## src/rtl/spike_rate_decoder.sv

```systemverilog
// spike_rate_decoder: counts spikes per channel over a window, then scans the counts
// one channel per cycle to publish argmax, its count and a tie flag.
module spike_rate_decoder #(
  parameter int CHANNELS = 8,
  parameter int CNT_W = 8,
  parameter int WIN_W = 8,
  localparam int IDX_W = $clog2(CHANNELS)
) (
  input  logic                clk,
  input  logic                rst_n,
  input  logic                en,
  input  logic                clear,
  input  logic [CHANNELS-1:0] spikes_in,
  input  logic [WIN_W-1:0]    window_len,
  output logic                busy,
  output logic                done,
  output logic [IDX_W-1:0]    winner_idx,
  output logic [CNT_W-1:0]    winner_cnt,
  output logic                tie,
  input  logic [IDX_W-1:0]    sel,
  output logic [CNT_W-1:0]    sel_cnt
);
  typedef enum logic [1:0] {IDLE, COUNT, COMPARE, DONE} state_t;
  state_t state_q, state_d;
  logic [WIN_W-1:0] win_rem;
  logic [IDX_W-1:0] k, bidx, nxt_idx;
  logic [CNT_W-1:0] cnt [CHANNELS];
  logic [CNT_W-1:0] lat [CHANNELS];
  logic [CNT_W-1:0] best, cur, nxt_best;
  logic tie_q, nxt_tie, take, last;
  assign busy = state_q == COUNT || state_q == COMPARE;
  assign done = state_q == DONE;
  assign sel_cnt = lat[sel];
  assign cur = cnt[k];
  assign last = k == IDX_W'(CHANNELS - 1);
  // index 0 seeds the scan; a strictly larger count takes over, an equal one flags a tie
  assign take = k == '0 || cur > best;
  assign nxt_best = take ? cur : best;
  assign nxt_idx = take ? k : bidx;
  assign nxt_tie = !take && (cur == best || tie_q);
  always_comb begin
    state_d = state_q;
    unique case (state_q)
      IDLE, DONE: state_d = en ? (window_len == '0 ? COMPARE : COUNT) : IDLE;
      COUNT:      state_d = !en ? IDLE : (win_rem == WIN_W'(1) ? COMPARE : COUNT);
      COMPARE:    state_d = last ? DONE : COMPARE;
    endcase
    if (clear) state_d = IDLE;
  end
  always_ff @(posedge clk or negedge rst_n) begin
    if (!rst_n) begin
      state_q <= IDLE;
      win_rem <= '0;
      k <= '0;
      best <= '0;
      bidx <= '0;
      tie_q <= 1'b0;
      winner_idx <= '0;
      winner_cnt <= '0;
      tie <= 1'b0;
      for (int c = 0; c < CHANNELS; c++) begin
        cnt[c] <= '0;
        lat[c] <= '0;
      end
    end else begin
      state_q <= state_d;
      if (clear) begin
        winner_idx <= '0;
        winner_cnt <= '0;
        tie <= 1'b0;
        for (int c = 0; c < CHANNELS; c++) begin
          cnt[c] <= '0;
          lat[c] <= '0;
        end
      end else begin
        unique case (state_q)
          IDLE, DONE: if (en) begin
            win_rem <= window_len;
            k <= '0;
            for (int c = 0; c < CHANNELS; c++) cnt[c] <= '0;
          end
          COUNT: begin
            win_rem <= win_rem - WIN_W'(1);
            for (int c = 0; c < CHANNELS; c++)
              if (!en) cnt[c] <= '0;
              else if (spikes_in[c] && ~&cnt[c]) cnt[c] <= cnt[c] + CNT_W'(1);
          end
          COMPARE: begin
            k <= k + IDX_W'(1);
            best <= nxt_best;
            bidx <= nxt_idx;
            tie_q <= nxt_tie;
            if (last) begin
              winner_idx <= nxt_idx;
              winner_cnt <= nxt_best;
              tie <= nxt_tie;
              for (int c = 0; c < CHANNELS; c++) lat[c] <= cnt[c];
            end
          end
        endcase
      end
    end
  end
endmodule

```

## config.mk

```make
export PLATFORM = ihp-sg13g2
export DESIGN_NAME = spike_rate_decoder
export DESIGN_NICKNAME = d
export VERILOG_FILES = /design/src/rtl/spike_rate_decoder.sv
export SDC_FILE = /design/constraint.sdc
export NUM_CORES = 1
export LEC_CHECK = 0
export ABC_AREA = 1
export BUFFER_PORTS_ARGS = -buffer_cell sg13g2_buf_2
export CAP_MARGIN = 5
export CORE_ASPECT_RATIO = 0.7
export CORE_MARGIN = 22
export CORE_UTILIZATION = 50
export CTS_CLUSTER_SIZE = 7
export DETAILED_ROUTE_END_ITERATION = 10
export PLACE_DENSITY_LB_ADDON = 0.05
export RECOVER_POWER = 100
export SLEW_MARGIN = 20
export SYNTH_ARGS = -nofsm -noshare
export SYNTH_HDL_FRONTEND = slang
export SYNTH_SLANG_ARGS = --single-unit
export TNS_END_PERCENT = 1
```

## constraint.sdc

```tcl
create_clock -name clk -period 1.6 [get_ports clk]
set_input_delay 0.08 -clock clk [delete_from_list [all_inputs] [get_ports clk]]
set_output_delay 0.08 -clock clk [all_outputs]
set_load 0.05 [all_outputs]
```

# Word-level counts from Yosys, hierarchy flattened
# Index checks and enable logic that the tools add are counted.
# op_classes
add_sub_neg,10
order_cmp,3
n_eq_ne,16
muxes,50
bitwise_logic,3
reduce_logical,50
# op_table
op,count
64-bit 2-to-1 mux,5
8-bit 2-to-1 mux,25
64-bit case mux with 2 select lines,1
"8-bit by 1-bit adder with 8-bit output, second input constant",8
8-bit AND reduction,8
8-bit binary-select mux with 3-bit select,2
"4-bit by 3-bit != test with 1-bit output, second input constant",8
3-bit AND reduction,10
8-bit case mux with 2 select lines,1
3-bit 2-to-1 mux,5
2-bit 2-to-1 mux,5
1-bit logical AND,9
1-bit zero test,9
"8-bit by 1-bit equality test with 1-bit output, second input constant",1
8-bit equality test,1
"4-bit greater-or-equal comparator, second input constant",2
8-bit > comparator,1
8-bit zero test,1
3-bit NOT with 4-bit output,2
2-bit nonzero test,4
"8-bit by 1-bit subtractor with 8-bit output, second input constant",1
2-bit case mux with 3 select lines,1
3-bit case mux with 2 select lines,1
"2-bit equality test, second input constant",2
other kinds (13),19
# totals
regBits,165
inputBits,23
out_inout_bits,22
wordCells,157

# Logic depth before layout (Yosys ltp)
# Gate-level depths: netlist (run 1).
# depth
depth_word,11
mapped_depth,20
depth_no_buf,19

# Least setup slack after synthesis (run 1)
# Ideal clock, no wire load.
# synth_timing
path_kind,reg2reg
start,register k[2]
end,register winner_cnt[4]
setup_ns,0.119
t_arrival_ns,1.426
required_time_ns,1.481
setup_slack_ns,0.055
stages_incl_launch_ff,20
n_path_buf,2
period_less_slack_ns,1.545
cell_sequence,dfrbpq_1 > buf_16 > inv_16 > buf_16 > o21ai_1 > nand2_1 > nand3_1 > nand2_2 > inv_2 > nor2_1 > nor2_2 > nand2_2 > nor2_2 > nand3_1 > nand2_2 > nand2_2 > nand2_2 > nand2_2 > nand3_1 > nand2_2
# synth_via
elab_chain_cells,10
elab_cells_between_ends,14
cone_classes,order compare (1); eq/ne (1); mux (7); bitwise (1); reduce/logical (4)
# synth_rtl
element,line_no,rtl
start: declaration,26,"logic [IDX_W-1:0] k, bidx, nxt_idx;"
start signal: assignment,89,k <= k + IDX_W'(1);
3-bit NOT with 4-bit output (implied by the code),34,assign cur = cnt[k];
8-bit binary-select mux with 3-bit select,34,
8-bit 2-to-1 mux (implied by the code) (2 in a row),34,
8-bit > comparator,37,assign take = k == '0 || cur > best;
1-bit logical OR,37,
8-bit 2-to-1 mux,38,assign nxt_best = take ? cur : best;
8-bit 2-to-1 mux,93,if (last) begin
8-bit 2-to-1 mux,76,unique case (state_q)
8-bit 2-to-1 mux,67,if (clear) begin
end signal: assignment,95,winner_cnt <= nxt_best;
end: declaration,18,"output logic [CNT_W-1:0] winner_cnt,"
# Parallel ways exist; a longest one is shown, timed or not. The select of a mux whose other input is x is not followed.
# A chain may end at the register's enable or synchronous reset.

# Worst setup path after layout (run 1)
# layout_timing
start,register k[2]
end,register winner_cnt[2]
# The elaborated chain is that of the path after synthesis.

==> run metrics, run 1 <==
status=finished with violations; Post-Route Setup TNS=-3.50 ns; fraction of layout cells with a size suffix above 1=0.143; Multi-input gate area=6770 um2; clock skew=0.00868 ns; WL/cell=25.6 um; Filler Cell Count=1858; synthesized area per cell=13.9 um2; final setup violation count=24; Sequential Area=8080 um2; Nets=1444; most used cell, CP=nand2_2; post-synth cell types=28; DIE WIDTH=261 um; Tightest Pin Transition=0.311 ns; largest net degree at the start of global routing=17; CTS sink cnt=165; Final Non-Filler Cells=1424; worst vdd ir=18.6 mV; reported leakage power=905 nW; clk root buf=buf_8; Well Taps=0; Worst Setup End Kind=flip-flop; failing checks=fanout limit, setup timing; GRT Overall Usage=0.0944; minimum clock period=1.78 ns; final worst slack=-0.180 ns; post-synthesis mux area share=0.00220; clock-pin slew of the registers on the worst-case setup and hold paths=0.03 ns; Yosys warning total=1; PortBufs=44; max incr delay on CP=0.19 ns; post-synthesis compound-gate area fraction=0.144; critical path class=reg -> reg; GP Congestion=0.481; Data required, critical path=1.85 ns; # IOs=45; initial core utilization=0.503; n_diodes=0; worst relative slew slack=0.876; Synth Register Bits=165; placed cells=1350; Die ar.=51200 um2; Skew-Pair Late Insertion Delay=0.37 ns; simple-gate area share of the yosys netlist=0.251; initial antenna violation count=0; H-tree lvl count=5; post-synth net total=1210; worst slack, placed=-0.200 ns; WL final=36400 um; crit path max-delay cell type=dfrbpq_1; worst hold slack=0.0156 ns; gr ovfl total=0; Power Density=586 nW/um2; CP Cell Sequence=buf_8 -> inv_16 -> buf_8 -> nand2_1 -> nand3_1 -> nand3_1 -> buf_4 -> nand3_1 -> buf_1 -> a21oi_2 -> nor2b_1 -> nand2_1 -> nand2_2 -> nand2_2 -> nand2_2 -> nand2_2 -> buf_8 -> nand2_2 -> nand2_2 -> nand3_1 -> nand2_2; commonest non-fill, non-tap cells in the layout=nand2_1 (223), inv_1 (190), dfrbpq_1 (165), buf_1 (161), o21ai_1 (135); vias in the first global route=8831; violation count after the first detailed-route iteration=444; final worst path period share=1.11; fmax=562 MHz; Fin. Hold Viols=0; Hold Crit Class=in -> reg; max-fanout violation count=1; first-pass GRT wire length=56700 um; Slew Viols, Final=0; FP Rows=40; # DRC=0; Detail Placement HPWL=28500 um; Chip Height=196 um; DR vias=8426; Max Cap Violations=0; largest family of logic cells by synthesized area=simple AND/OR/NAND/NOR gates; CP Launch Type=flip-flop; cells after synthesis=1187; Pre-antenna DRT Iters=4; P&R area growth vs syn=20.4%; synthesized area=16500 um2; RSZ-0062 raised after global routing=yes; worst-path fanout max=8; CTS max path bufs=3; most common cell after layout, fill and taps aside=nand2_1; vias per cell=5.92; Post-DRT Antenna Nets=0; xor and xnor area share after synthesis=0.00440; Worst Path Arrival=2.03 ns; CTS buffer count=49; CTS tree=built; sequential-to-total area share from yosys stat=0.490; core area=32800 um2
==> layer usage <==
layer,up-vias,track usage,wire length (um),share of wire
Metal5,-,0,0,0
Metal4,0,0,725,0.020
Metal3,149,0.168,17600,0.49
Metal2,3839,0.214,18000,0.49
Metal1,4438,-,-,-
==> cells in the mapped netlist (all sizes together) <==
| master | instances | share of area |
|---|---|---|
| a22oi | 22 | 0.014 |
| a21oi | 95 | 0.052 |
| nor2 | 85 | 0.038 |
| xnor2 | 5 | 0.0044 |
| nand2 | 280 | 0.13 |
| buf | 59 | 0.042 |
| o21ai | 135 | 0.074 |
| nand3 | 90 | 0.049 |
| nor3 | 16 | 0.0088 |
| a21o | 1 | 0.00077 |
| nand4 | 17 | 0.011 |
| nand2b | 8 | 0.0044 |
| a221oi | 3 | 0.0026 |
| mux2 | 2 | 0.0022 |
| nor2b | 3 | 0.0016 |
| nor4 | 5 | 0.0033 |
| nand3b | 3 | 0.0023 |
| inv | 193 | 0.066 |
| dfrbpq | 165 | 0.49 |
==> stage by stage <==
step,util,cell area [um2],total power [mW]
2_1_floorplan,-,16500,6.77
3_3_place_gp,0.545,17900,7.21
3_5_place_dp,0.545,17900,7.21
4_1_cts,0.601,19700,11.7
5_1_grt,0.606,19900,12.0
6_report,0.606,19900,11.6
==> path summary, 6_finish.rpt <==
| kind | start | to | slack [ns] | depth (start not counted) |
|---|---|---|---|---|
| max | k[2]$_DFFE_PN0P_ | winner_cnt[2]$_DFFE_PN0P_ | -0.18 | 21 |
| min | spikes_in[1] | cnt[48]$_DFFE_PN0P_ | 0.02 | 3 |
| max reg2reg | k[2]$_DFFE_PN0P_ | winner_cnt[2]$_DFFE_PN0P_ | -0.18 | 21 |
| min reg2reg | winner_idx[1]$_DFFE_PN0P_ | winner_idx[1]$_DFFE_PN0P_ | 0.29 | 2 |
| max in group asynchronous | rst_n | lat[22]$_DFFE_PN0P_ | 0.89 | 4 |
| min in group asynchronous | rst_n | cnt[63]$_DFFE_PN0P_ | 0.19 | 2 |
==> flip-flops by register name (all words and copies together), names as in the netlist <==
name and count:
k 3, state_q 2, win_rem 8, bidx 3, winner_cnt 8, tie 1
winner_idx 3, lat 64, tie_q 1, best 8, cnt 64
==> area by class of cell <==
type	count	share of cell area
inverters	193	0.0552
clock inverters	5	0.00137
multi-input cells	770	0.341
clock buffers	49	0.0757
flip-flops and latches	165	0.407
repair buffers	242	0.120
==> where the power goes <==
| part | switching (mW) | total [mW] | internal [mW] |
|---|---|---|---|
| combinational | 0.822 | 1.31 | 0.493 |
| sequential | 0.103 | 5.94 | 5.84 |
| clock | 1.41 | 4.39 | 2.97 |
| total | 2.34 | 11.6 | 9.30 |
==> kinds of logic after synthesis <==
| family | count (synthesis) |
|---|---|
| and+or+nand+nor | 507 |
| xor gates and xnor gates | 5 |
| AOI/OAI and AO/OA | 256 |
| buffers and inverters | 252 |
| DFF | 165 |
| muxes | 2 |
==> worst max-delay path, delay by kind of cell (launching register included) <==
kind	cells	cell delay [ns]
flip-flops	1	0.19
buffers and inverters	6	0.55
AO/OA/AOI/OAI	1	0.06
AND/OR/NAND/NOR	14	0.86
==> repair_timing <==
item                       in CTS  in global routing
pin swaps                       8                 25
hold endpoints to repair       11                  0
setup endpoints to repair      24                141
hold buffers                   12                  0
setup buffers                   6                  4
resized for setup               7                 51
Note: power is estimated with default switching activity, not from simulation.
==> run 2: changes to the inputs <==
clock period = 1.5 ns   (was 1.6 ns; I/O delays follow)
==> run 2 against run 1 <==
Net effect:
- the flow still finishes with violations (fanout limit, setup timing)
- global-route usage is 0.22 points higher
- sequential share of layout area down 1.8 points
- die area stayed put
- critical endpoint is now winner_idx[2]$_DFFE_PN0P_
- flip-flop and latch count did not move
- maximum frequency increased by 0.56%
- largest power group unchanged
==> run metrics, run 2 (same netlist as run 1, synthesis figures left out) <==
Skew-Pair Late Insertion Delay=0.37 ns (about the same); total power=12.5 mW (+7.5%); Slew Viols, Final=0 (unchanged); Area after DPL=18700 um2 (+4.5%); Die ar.=51200 um2 (unchanged); first-pass GRT wire length=58300 um (+2.9%); most common cell after layout, fill and taps aside=buf_1; initial core utilization=0.503 (unchanged); final core utilization=0.634 (+0.0287); sequential share of power=0.507 (-0.003); RSZ-0062 raised after global routing=yes; H-tree lvl count=5 (unchanged); Switching Share=0.203 (+0.00204); final worst path period share=1.18 (+0.0676); clock power share=0.375 (-0.002); DIE WIDTH=261 um (unchanged); Data required, critical path=1.75 ns (-0.10 ns); Power Density=601 nW/um2 (+2.6%); gr ovfl total=0 (unchanged); FP Rows=40 (unchanged); Fin. Hold Viols=0 (unchanged); fraction of layout cells with a size suffix above 1=0.152 (+0.00852); core area=32800 um2 (unchanged); worst-path fanout max=8 (unchanged); critical path class=reg -> reg; placed cells=1438 (+6.5%); CTS max path bufs=3 (unchanged); Worst Setup End Kind=flip-flop; CTS buffer count=49 (unchanged); final instance area=20800 um2 (+4.7%); routed wl Metal3=18100 um (+2.4%); final worst slack=-0.270 ns (-0.0901 ns); clock-pin slew of the registers on the worst-case setup and hold paths=0.03 ns (about the same); Pre-antenna DRT Iters=5 (+1); clock skew=0.00629 ns (-0.00239 ns); P&R area growth vs syn=26.1%; CTS tree=built; WL/cell=24.6 um (-3.8%); CP Launch Type=flip-flop; violation count after the first detailed-route iteration=367 (-17%); clk root buf=buf_8; Metal2 WL=18600 um (+3.0%); Post-DRT Antenna Nets=0 (unchanged); vias in the first global route=9123 (+3.3%); vias per cell=5.74 (-3.0%); Nets=1541 (+6.7%); max-fanout violation count=1 (unchanged); final setup violation count=27 (+13%); CTS sink cnt=165 (unchanged); Detail Placement HPWL=29500 um (+3.6%); Pint=9.97 mW (+7.2%); Well Taps=0 (unchanged); fmax=565 MHz (+0.56%); Max Cap Violations=0 (unchanged); GP Congestion=0.486 (+1.2%); Worst Path Arrival=2.02 ns (about the same); worst relative slew slack=0.900 (+0.0237); Metal4 wire length=780 um (+7.6%); # IOs=45 (unchanged); initial antenna violation count=0 (unchanged); worst hold slack=0.0338 ns (+0.0181 ns); top flop regs=cnt x64, lat x64; PortBufs=44 (unchanged); Final Non-Filler Cells=1522 (+6.9%); sw power=2.54 mW (+8.6%); Post-Route Setup TNS=-5.97 ns (-2.47 ns); reported leakage power=867 nW (-4.2%); failing checks=fanout limit, setup timing; worst vdd ir=24.6 mV (+32%); n_diodes=0 (unchanged); # DRC=0 (unchanged); WL final=37400 um (+2.8%); minimum clock period=1.77 ns (-0.00988 ns); commonest non-fill, non-tap cells in the layout=buf_1 (251), nand2_1 (215), inv_1 (187), dfrbpq_1 (163), o21ai_1 (135); Comb pwr share=0.118 (+0.005); DR vias=8733 (+3.6%); largest net degree at the start of global routing=17 (unchanged); worst slack, placed=-0.509 ns (-0.309 ns); Chip Height=196 um (unchanged); Tightest Pin Transition=0.252 ns (-0.0595 ns); Hold Crit Class=in -> reg; GRT Overall Usage=0.0966 (+0.00224); status=finished with violations
## run 2: cell count changes in the layout (fill, tap and decap cells not counted), sizes merged
cell         delta
buf            +94
dlygate4sd3     +4
## run 2: per-layer routing
layer,GRT usage,part of all wire
Metal4,0.000426,0.021
Metal2,0.221,0.50
Metal5,0,0
Metal3,0.170,0.48
## run 2: cell type report
cell class,count,area [um2]
clock buffers,50,1510
clock inverters,5,27.2
flip-flops and latches,165,8090
multi-input cells,770,6840
inverters,193,1100
fillers,1772,12000
repair buffers,339,3240
## run 2: critical path, stage by stage (launching register included)
cell      delay (ns)
dfrbpq_2        0.20
buf_8           0.10
inv_16          0.04
buf_8           0.08
nand2_1         0.06
nand3_1         0.05
nand3_1         0.17
nand2_2         0.08
nor2_1          0.05
nor2_2          0.07
nand2_2         0.06
nor2_2          0.09
nand2_2         0.06
nand2_2         0.04
nand2_2         0.12
buf_1           0.10
o21ai_1         0.15
nand2_2         0.10
nand2_1         0.04
## run 2: power groups by stage
stage	combinational, mW	clock [mW]	sequential [mW]
floorplan	0.815	0	6.40
global placement	1.35	0	6.39
detailed placement	1.37	0	6.38
CTS	1.47	4.73	6.34
global route	1.62	4.93	6.36
finish	1.48	4.69	6.34
## run 2: path summary, 6_finish.rpt
kind	start	end	slack [ns]	cells past startpoint
setup / recovery	k[2]$_DFFE_PN0P_	winner_idx[2]$_DFFE_PN0P_	-0.27	18
hold / removal	spikes_in[0]	cnt[63]$_DFFE_PN0P_	0.03	5
setup reg to reg	k[2]$_DFFE_PN0P_	winner_idx[2]$_DFFE_PN0P_	-0.27	18
hold reg to reg	winner_idx[1]$_DFFE_PN0P_	winner_idx[1]$_DFFE_PN0P_	0.30	2
max in group asynchronous	rst_n	lat[18]$_DFFE_PN0P_	0.26	5
min in group asynchronous	rst_n	win_rem[2]$_DFFE_PN0P_	0.39	2
## run 2: what timing repair did
| item | in CTS | in global routing |
|---|---|---|
| pin swaps | 28 | 26 |
| hold buffers | 16 | 0 |
| setup endpoints to repair | 37 | 139 |
| resized for setup | 30 | 51 |
| setup buffers | 8 | 5 |
| hold endpoints to repair | 15 | 0 |
==> run 3: changes to the inputs <==
ABC_AREA = default   (was 1)
==> run 3 against run 2 <==
Net effect:
- the run still ends with fanout limit, setup timing unresolved
- cell count decreased by 24%
- final area decreased by 7.4%
- area after synthesis decreased by 2.3%
- via count decreased by 14%
- synthesized cell count decreased by 22%
- global-route usage increased by 0.091 points
- count of clock-buffer cells in the layout decreased by 1
- flip-flop and latch count unchanged
- combinational power decreased by 66%
- critical path depth decreased by 7
- non-clock buffer count decreased by 59
- maximum frequency decreased by 4.9%
- critical endpoint is now winner_cnt[1]$_DFFE_PN0P_
- largest power group unchanged
- highest routed layer unchanged
==> run metrics, run 3 <==
worst hold stages=5 (unchanged); synth cell count leaders=dfrbpq_1 (165), inv_1 (97), o21ai_1 (86); Worst Setup End Kind=flip-flop; Chip Height=194 um (-0.89%); Metal4 wire length=845 um (+8.3%); max-fanout violation count=1 (unchanged); worst reg2reg path startpoint=k[0]$_DFFE_PN0P_; Worst Path Arrival=2.11 ns (+0.09 ns); Sequential Area=8090 um2 (unchanged); WL/cell=31.4 um (+28%); CTS tree=built; top flop regs=cnt x64, lat x64; Min-Delay Startpoint=spikes_in[5]; post-synthesis mux area share=0.108 (+0.106); Nets=1172 (-24%); Power Density=582 nW/um2 (-3.2%); Pint=9.42 mW (-5.5%); FP Rows=39 (-2.5%); Yosys warning total=1 (unchanged); vias in the first global route=7656 (-16%); post-synth top area share=0.501 (+0.0114); failing checks=fanout limit, setup timing; largest family of logic cells by synthesized area=simple AND/OR/NAND/NOR gates; Min-Delay Endpoint=cnt[16]$_DFFE_PN0P_; worst-path fanout max=8 (unchanged); Multi-input gate area=6520 um2 (-4.7%); Slew Viols, Final=0 (unchanged); first-pass GRT wire length=55200 um (-5.4%); CTS sink cnt=165 (unchanged); H-tree lvl count=5 (unchanged); sequential share of power=0.541 (+0.034); CTS buffer count=49 (unchanged); critical path class=reg -> reg; synthesized area per cell=17.4 um2 (+25%); clk root buf=buf_8; Tightest Pin Transition=0.304 ns (+0.0524 ns); final worst slack=-0.360 ns (-0.0904 ns); sw power=1.79 mW (-29%); synth top area cells=dfrbpq_1 (50%), mux4_1 (7.1%), a22oi_1 (4.9%), o21ai_1 (4.8%), mux2_1 (3.6%); n_diodes=0 (unchanged); routed wl Metal3=17700 um (-2.0%); Synth area leader=dfrbpq_1; predominant post-synthesis flop cell=dfrbpq_1; GP Congestion=0.480 (-1.4%); Fin. Hold Viols=0 (unchanged); CP Launch Type=flip-flop; commonest non-fill, non-tap cells in the layout=buf_1 (182), dfrbpq_1 (163), inv_1 (102), o21ai_1 (86), a22oi_1 (73); Hold Crit Class=in -> reg; vias per cell=6.54 (+14%); worst relative slew slack=0.879 (-0.0209); Switching Share=0.160 (-0.0431); initial antenna violation count=0 (unchanged); P&R area growth vs syn=19.6%; fraction of layout cells with a size suffix above 1=0.128 (-0.0233); CTS max path bufs=3 (unchanged); fmax=538 MHz (-4.9%); DIE WIDTH=259 um (-0.95%); cells after synthesis=925 (-22%); Die ar.=50200 um2 (-1.8%); count leader, synth=dfrbpq_1; final setup violation count=80 (+200%); simple-gate area share of the yosys netlist=0.138 (-0.113); initial core utilization=0.510 (+0.00685); clock-pin slew of the registers on the worst-case setup and hold paths=0.03 ns (about the same); flop2flop setup slack=-0.36 ns (-0.09 ns); DR vias=7537 (-14%); xor and xnor area share after synthesis=0.0234 (+0.0190); WL final=36200 um (-3.2%); cells on worst reg2reg path=11 (-7); reported leakage power=900 nW (+3.7%); RSZ-0062 raised after global routing=yes; Detail Placement HPWL=28400 um (-3.6%); clock skew=0.00864 ns (+0.00235 ns); minimum clock period=1.86 ns (+0.0904 ns); gr ovfl total=0 (unchanged); Comb pwr share=0.044 (-0.074); sequential-to-total area share from yosys stat=0.501 (+0.0114); Well Taps=0 (unchanged); Area after DPL=17300 um2 (-7.4%); largest net degree at the start of global routing=17 (unchanged); synthesized area=16100 um2 (-2.3%); worst r2r dst=winner_cnt[1]$_DFFE_PN0P_; core area=31600 um2 (-3.6%); status=finished with violations; Skew-Pair Late Insertion Delay=0.37 ns (about the same); final worst path period share=1.24 (+0.0602); most common cell after layout, fill and taps aside=buf_1; post-synthesis compound-gate area fraction=0.134 (-0.0108); Synth Register Bits=165 (unchanged); # IOs=45 (unchanged); PortBufs=44 (unchanged); violation count after the first detailed-route iteration=525 (+43%); Max Cap Violations=0 (unchanged); post-synth cell types=34 (+21%); worst vdd ir=8.20 mV (-67%); Filler Cell Count=1622 (-8.5%); # DRC=0 (unchanged); Data required, critical path=1.75 ns (about the same); Metal2 WL=17700 um (-4.8%); final instance area=19300 um2 (-7.4%); clock power share=0.415 (+0.040); Post-DRT Antenna Nets=0 (unchanged); GRT Overall Usage=0.0975 (+0.000911); post-synth net total=948 (-22%); worst slack, placed=-0.338 ns (+0.171 ns); Pre-antenna DRT Iters=4 (-1)
run 3: changes by cell type after synthesis, moves of 24 or more:
cell,change
a21oi_1,-54
a22oi_1,+51
buf_1,+29
inv_1,-89
mux2_1,+30
mux4_1,+30
nand2_1,-181
nand2_2,-38
nand3_1,-54
nor2_1,-24
o21ai_1,-49
run 3: layout make-up:
type / count / area share
clock buffer: 49 / 0.0780
clock inverter: 5 / 0.00141
inverter: 98 / 0.0278
multi-input combinational: 555 / 0.338
sequential: 165 / 0.419
timing repair buffer: 280 / 0.135
run 3: timing repair:
action	CTS	global route
hold endpoints to repair	17	0
setup buffers	9	2
hold buffers	16	0
pin swaps	10	17
resized for setup	19	38
setup endpoints to repair	75	119
run 3: metrics by stage:
step           utilization  setup TNS, ns  instances  power, mW  hold slack, ns
2_1_floorplan            -          -2.63        925       6.37           0.172
3_3_place_gp         0.547          -6.91       1071       6.56           0.259
6_report             0.610          -8.79       1152       11.2          0.0724
5_1_grt              0.610         -21.41       1152       11.5          0.0605
3_5_place_dp         0.547          -7.86       1071       6.57           0.258
4_1_cts              0.609          -6.31       1150       11.2          0.0399
run 3: worst max path at each step:
stage	startpoint	endpoint	cells past startpoint
after floorplan	k[0]$_DFFE_PN0P_	best[3]$_DFFE_PN0P_	12
after global placement	k[2]$_DFFE_PN0P_	winner_cnt[4]$_DFFE_PN0P_	11
after detailed placement	k[2]$_DFFE_PN0P_	winner_cnt[1]$_DFFE_PN0P_	12
after CTS	k[2]$_DFFE_PN0P_	winner_cnt[6]$_DFFE_PN0P_	12
after global routing	k[2]$_DFFE_PN0P_	winner_cnt[0]$_DFFE_PN0P_	12
final	k[0]$_DFFE_PN0P_	winner_cnt[1]$_DFFE_PN0P_	11
run 3: kinds of logic after synthesis:
logic type | Yosys count
simple gates | 250
compound gates | 216
buf+inv | 205
flops | 165
mux | 63
xor+xnor | 26
run 3: worst max-delay path, cell delays in order (launching register included):
cell,delay (ns)
dfrbpq_1,0.20
buf_4,0.15
mux4_1,0.24
mux2_1,0.17
xnor2_1,0.10
nand4_1,0.15
a221oi_1,0.15
a221oi_1,0.15
buf_2,0.13
buf_8,0.09
nand3b_1,0.12
nand3_1,0.07
run 3: per-layer routing:
layer	vias to the layer above	part of all wire	GRT usage
Metal3	172	0.49	0.170
Metal5	-	0	0
Metal1	3799	-	-
Metal2	3566	0.49	0.225
Metal4	0	0.023	0.00125
run 3: power groups by stage:
stage	registers, mW	clock network [mW]	logic (mW)
floorplan	6.10	0	0.270
global placement	6.11	0	0.447
detailed placement	6.11	0	0.457
CTS	6.06	4.67	0.491
global route	6.06	4.88	0.536
finish	6.06	4.66	0.497
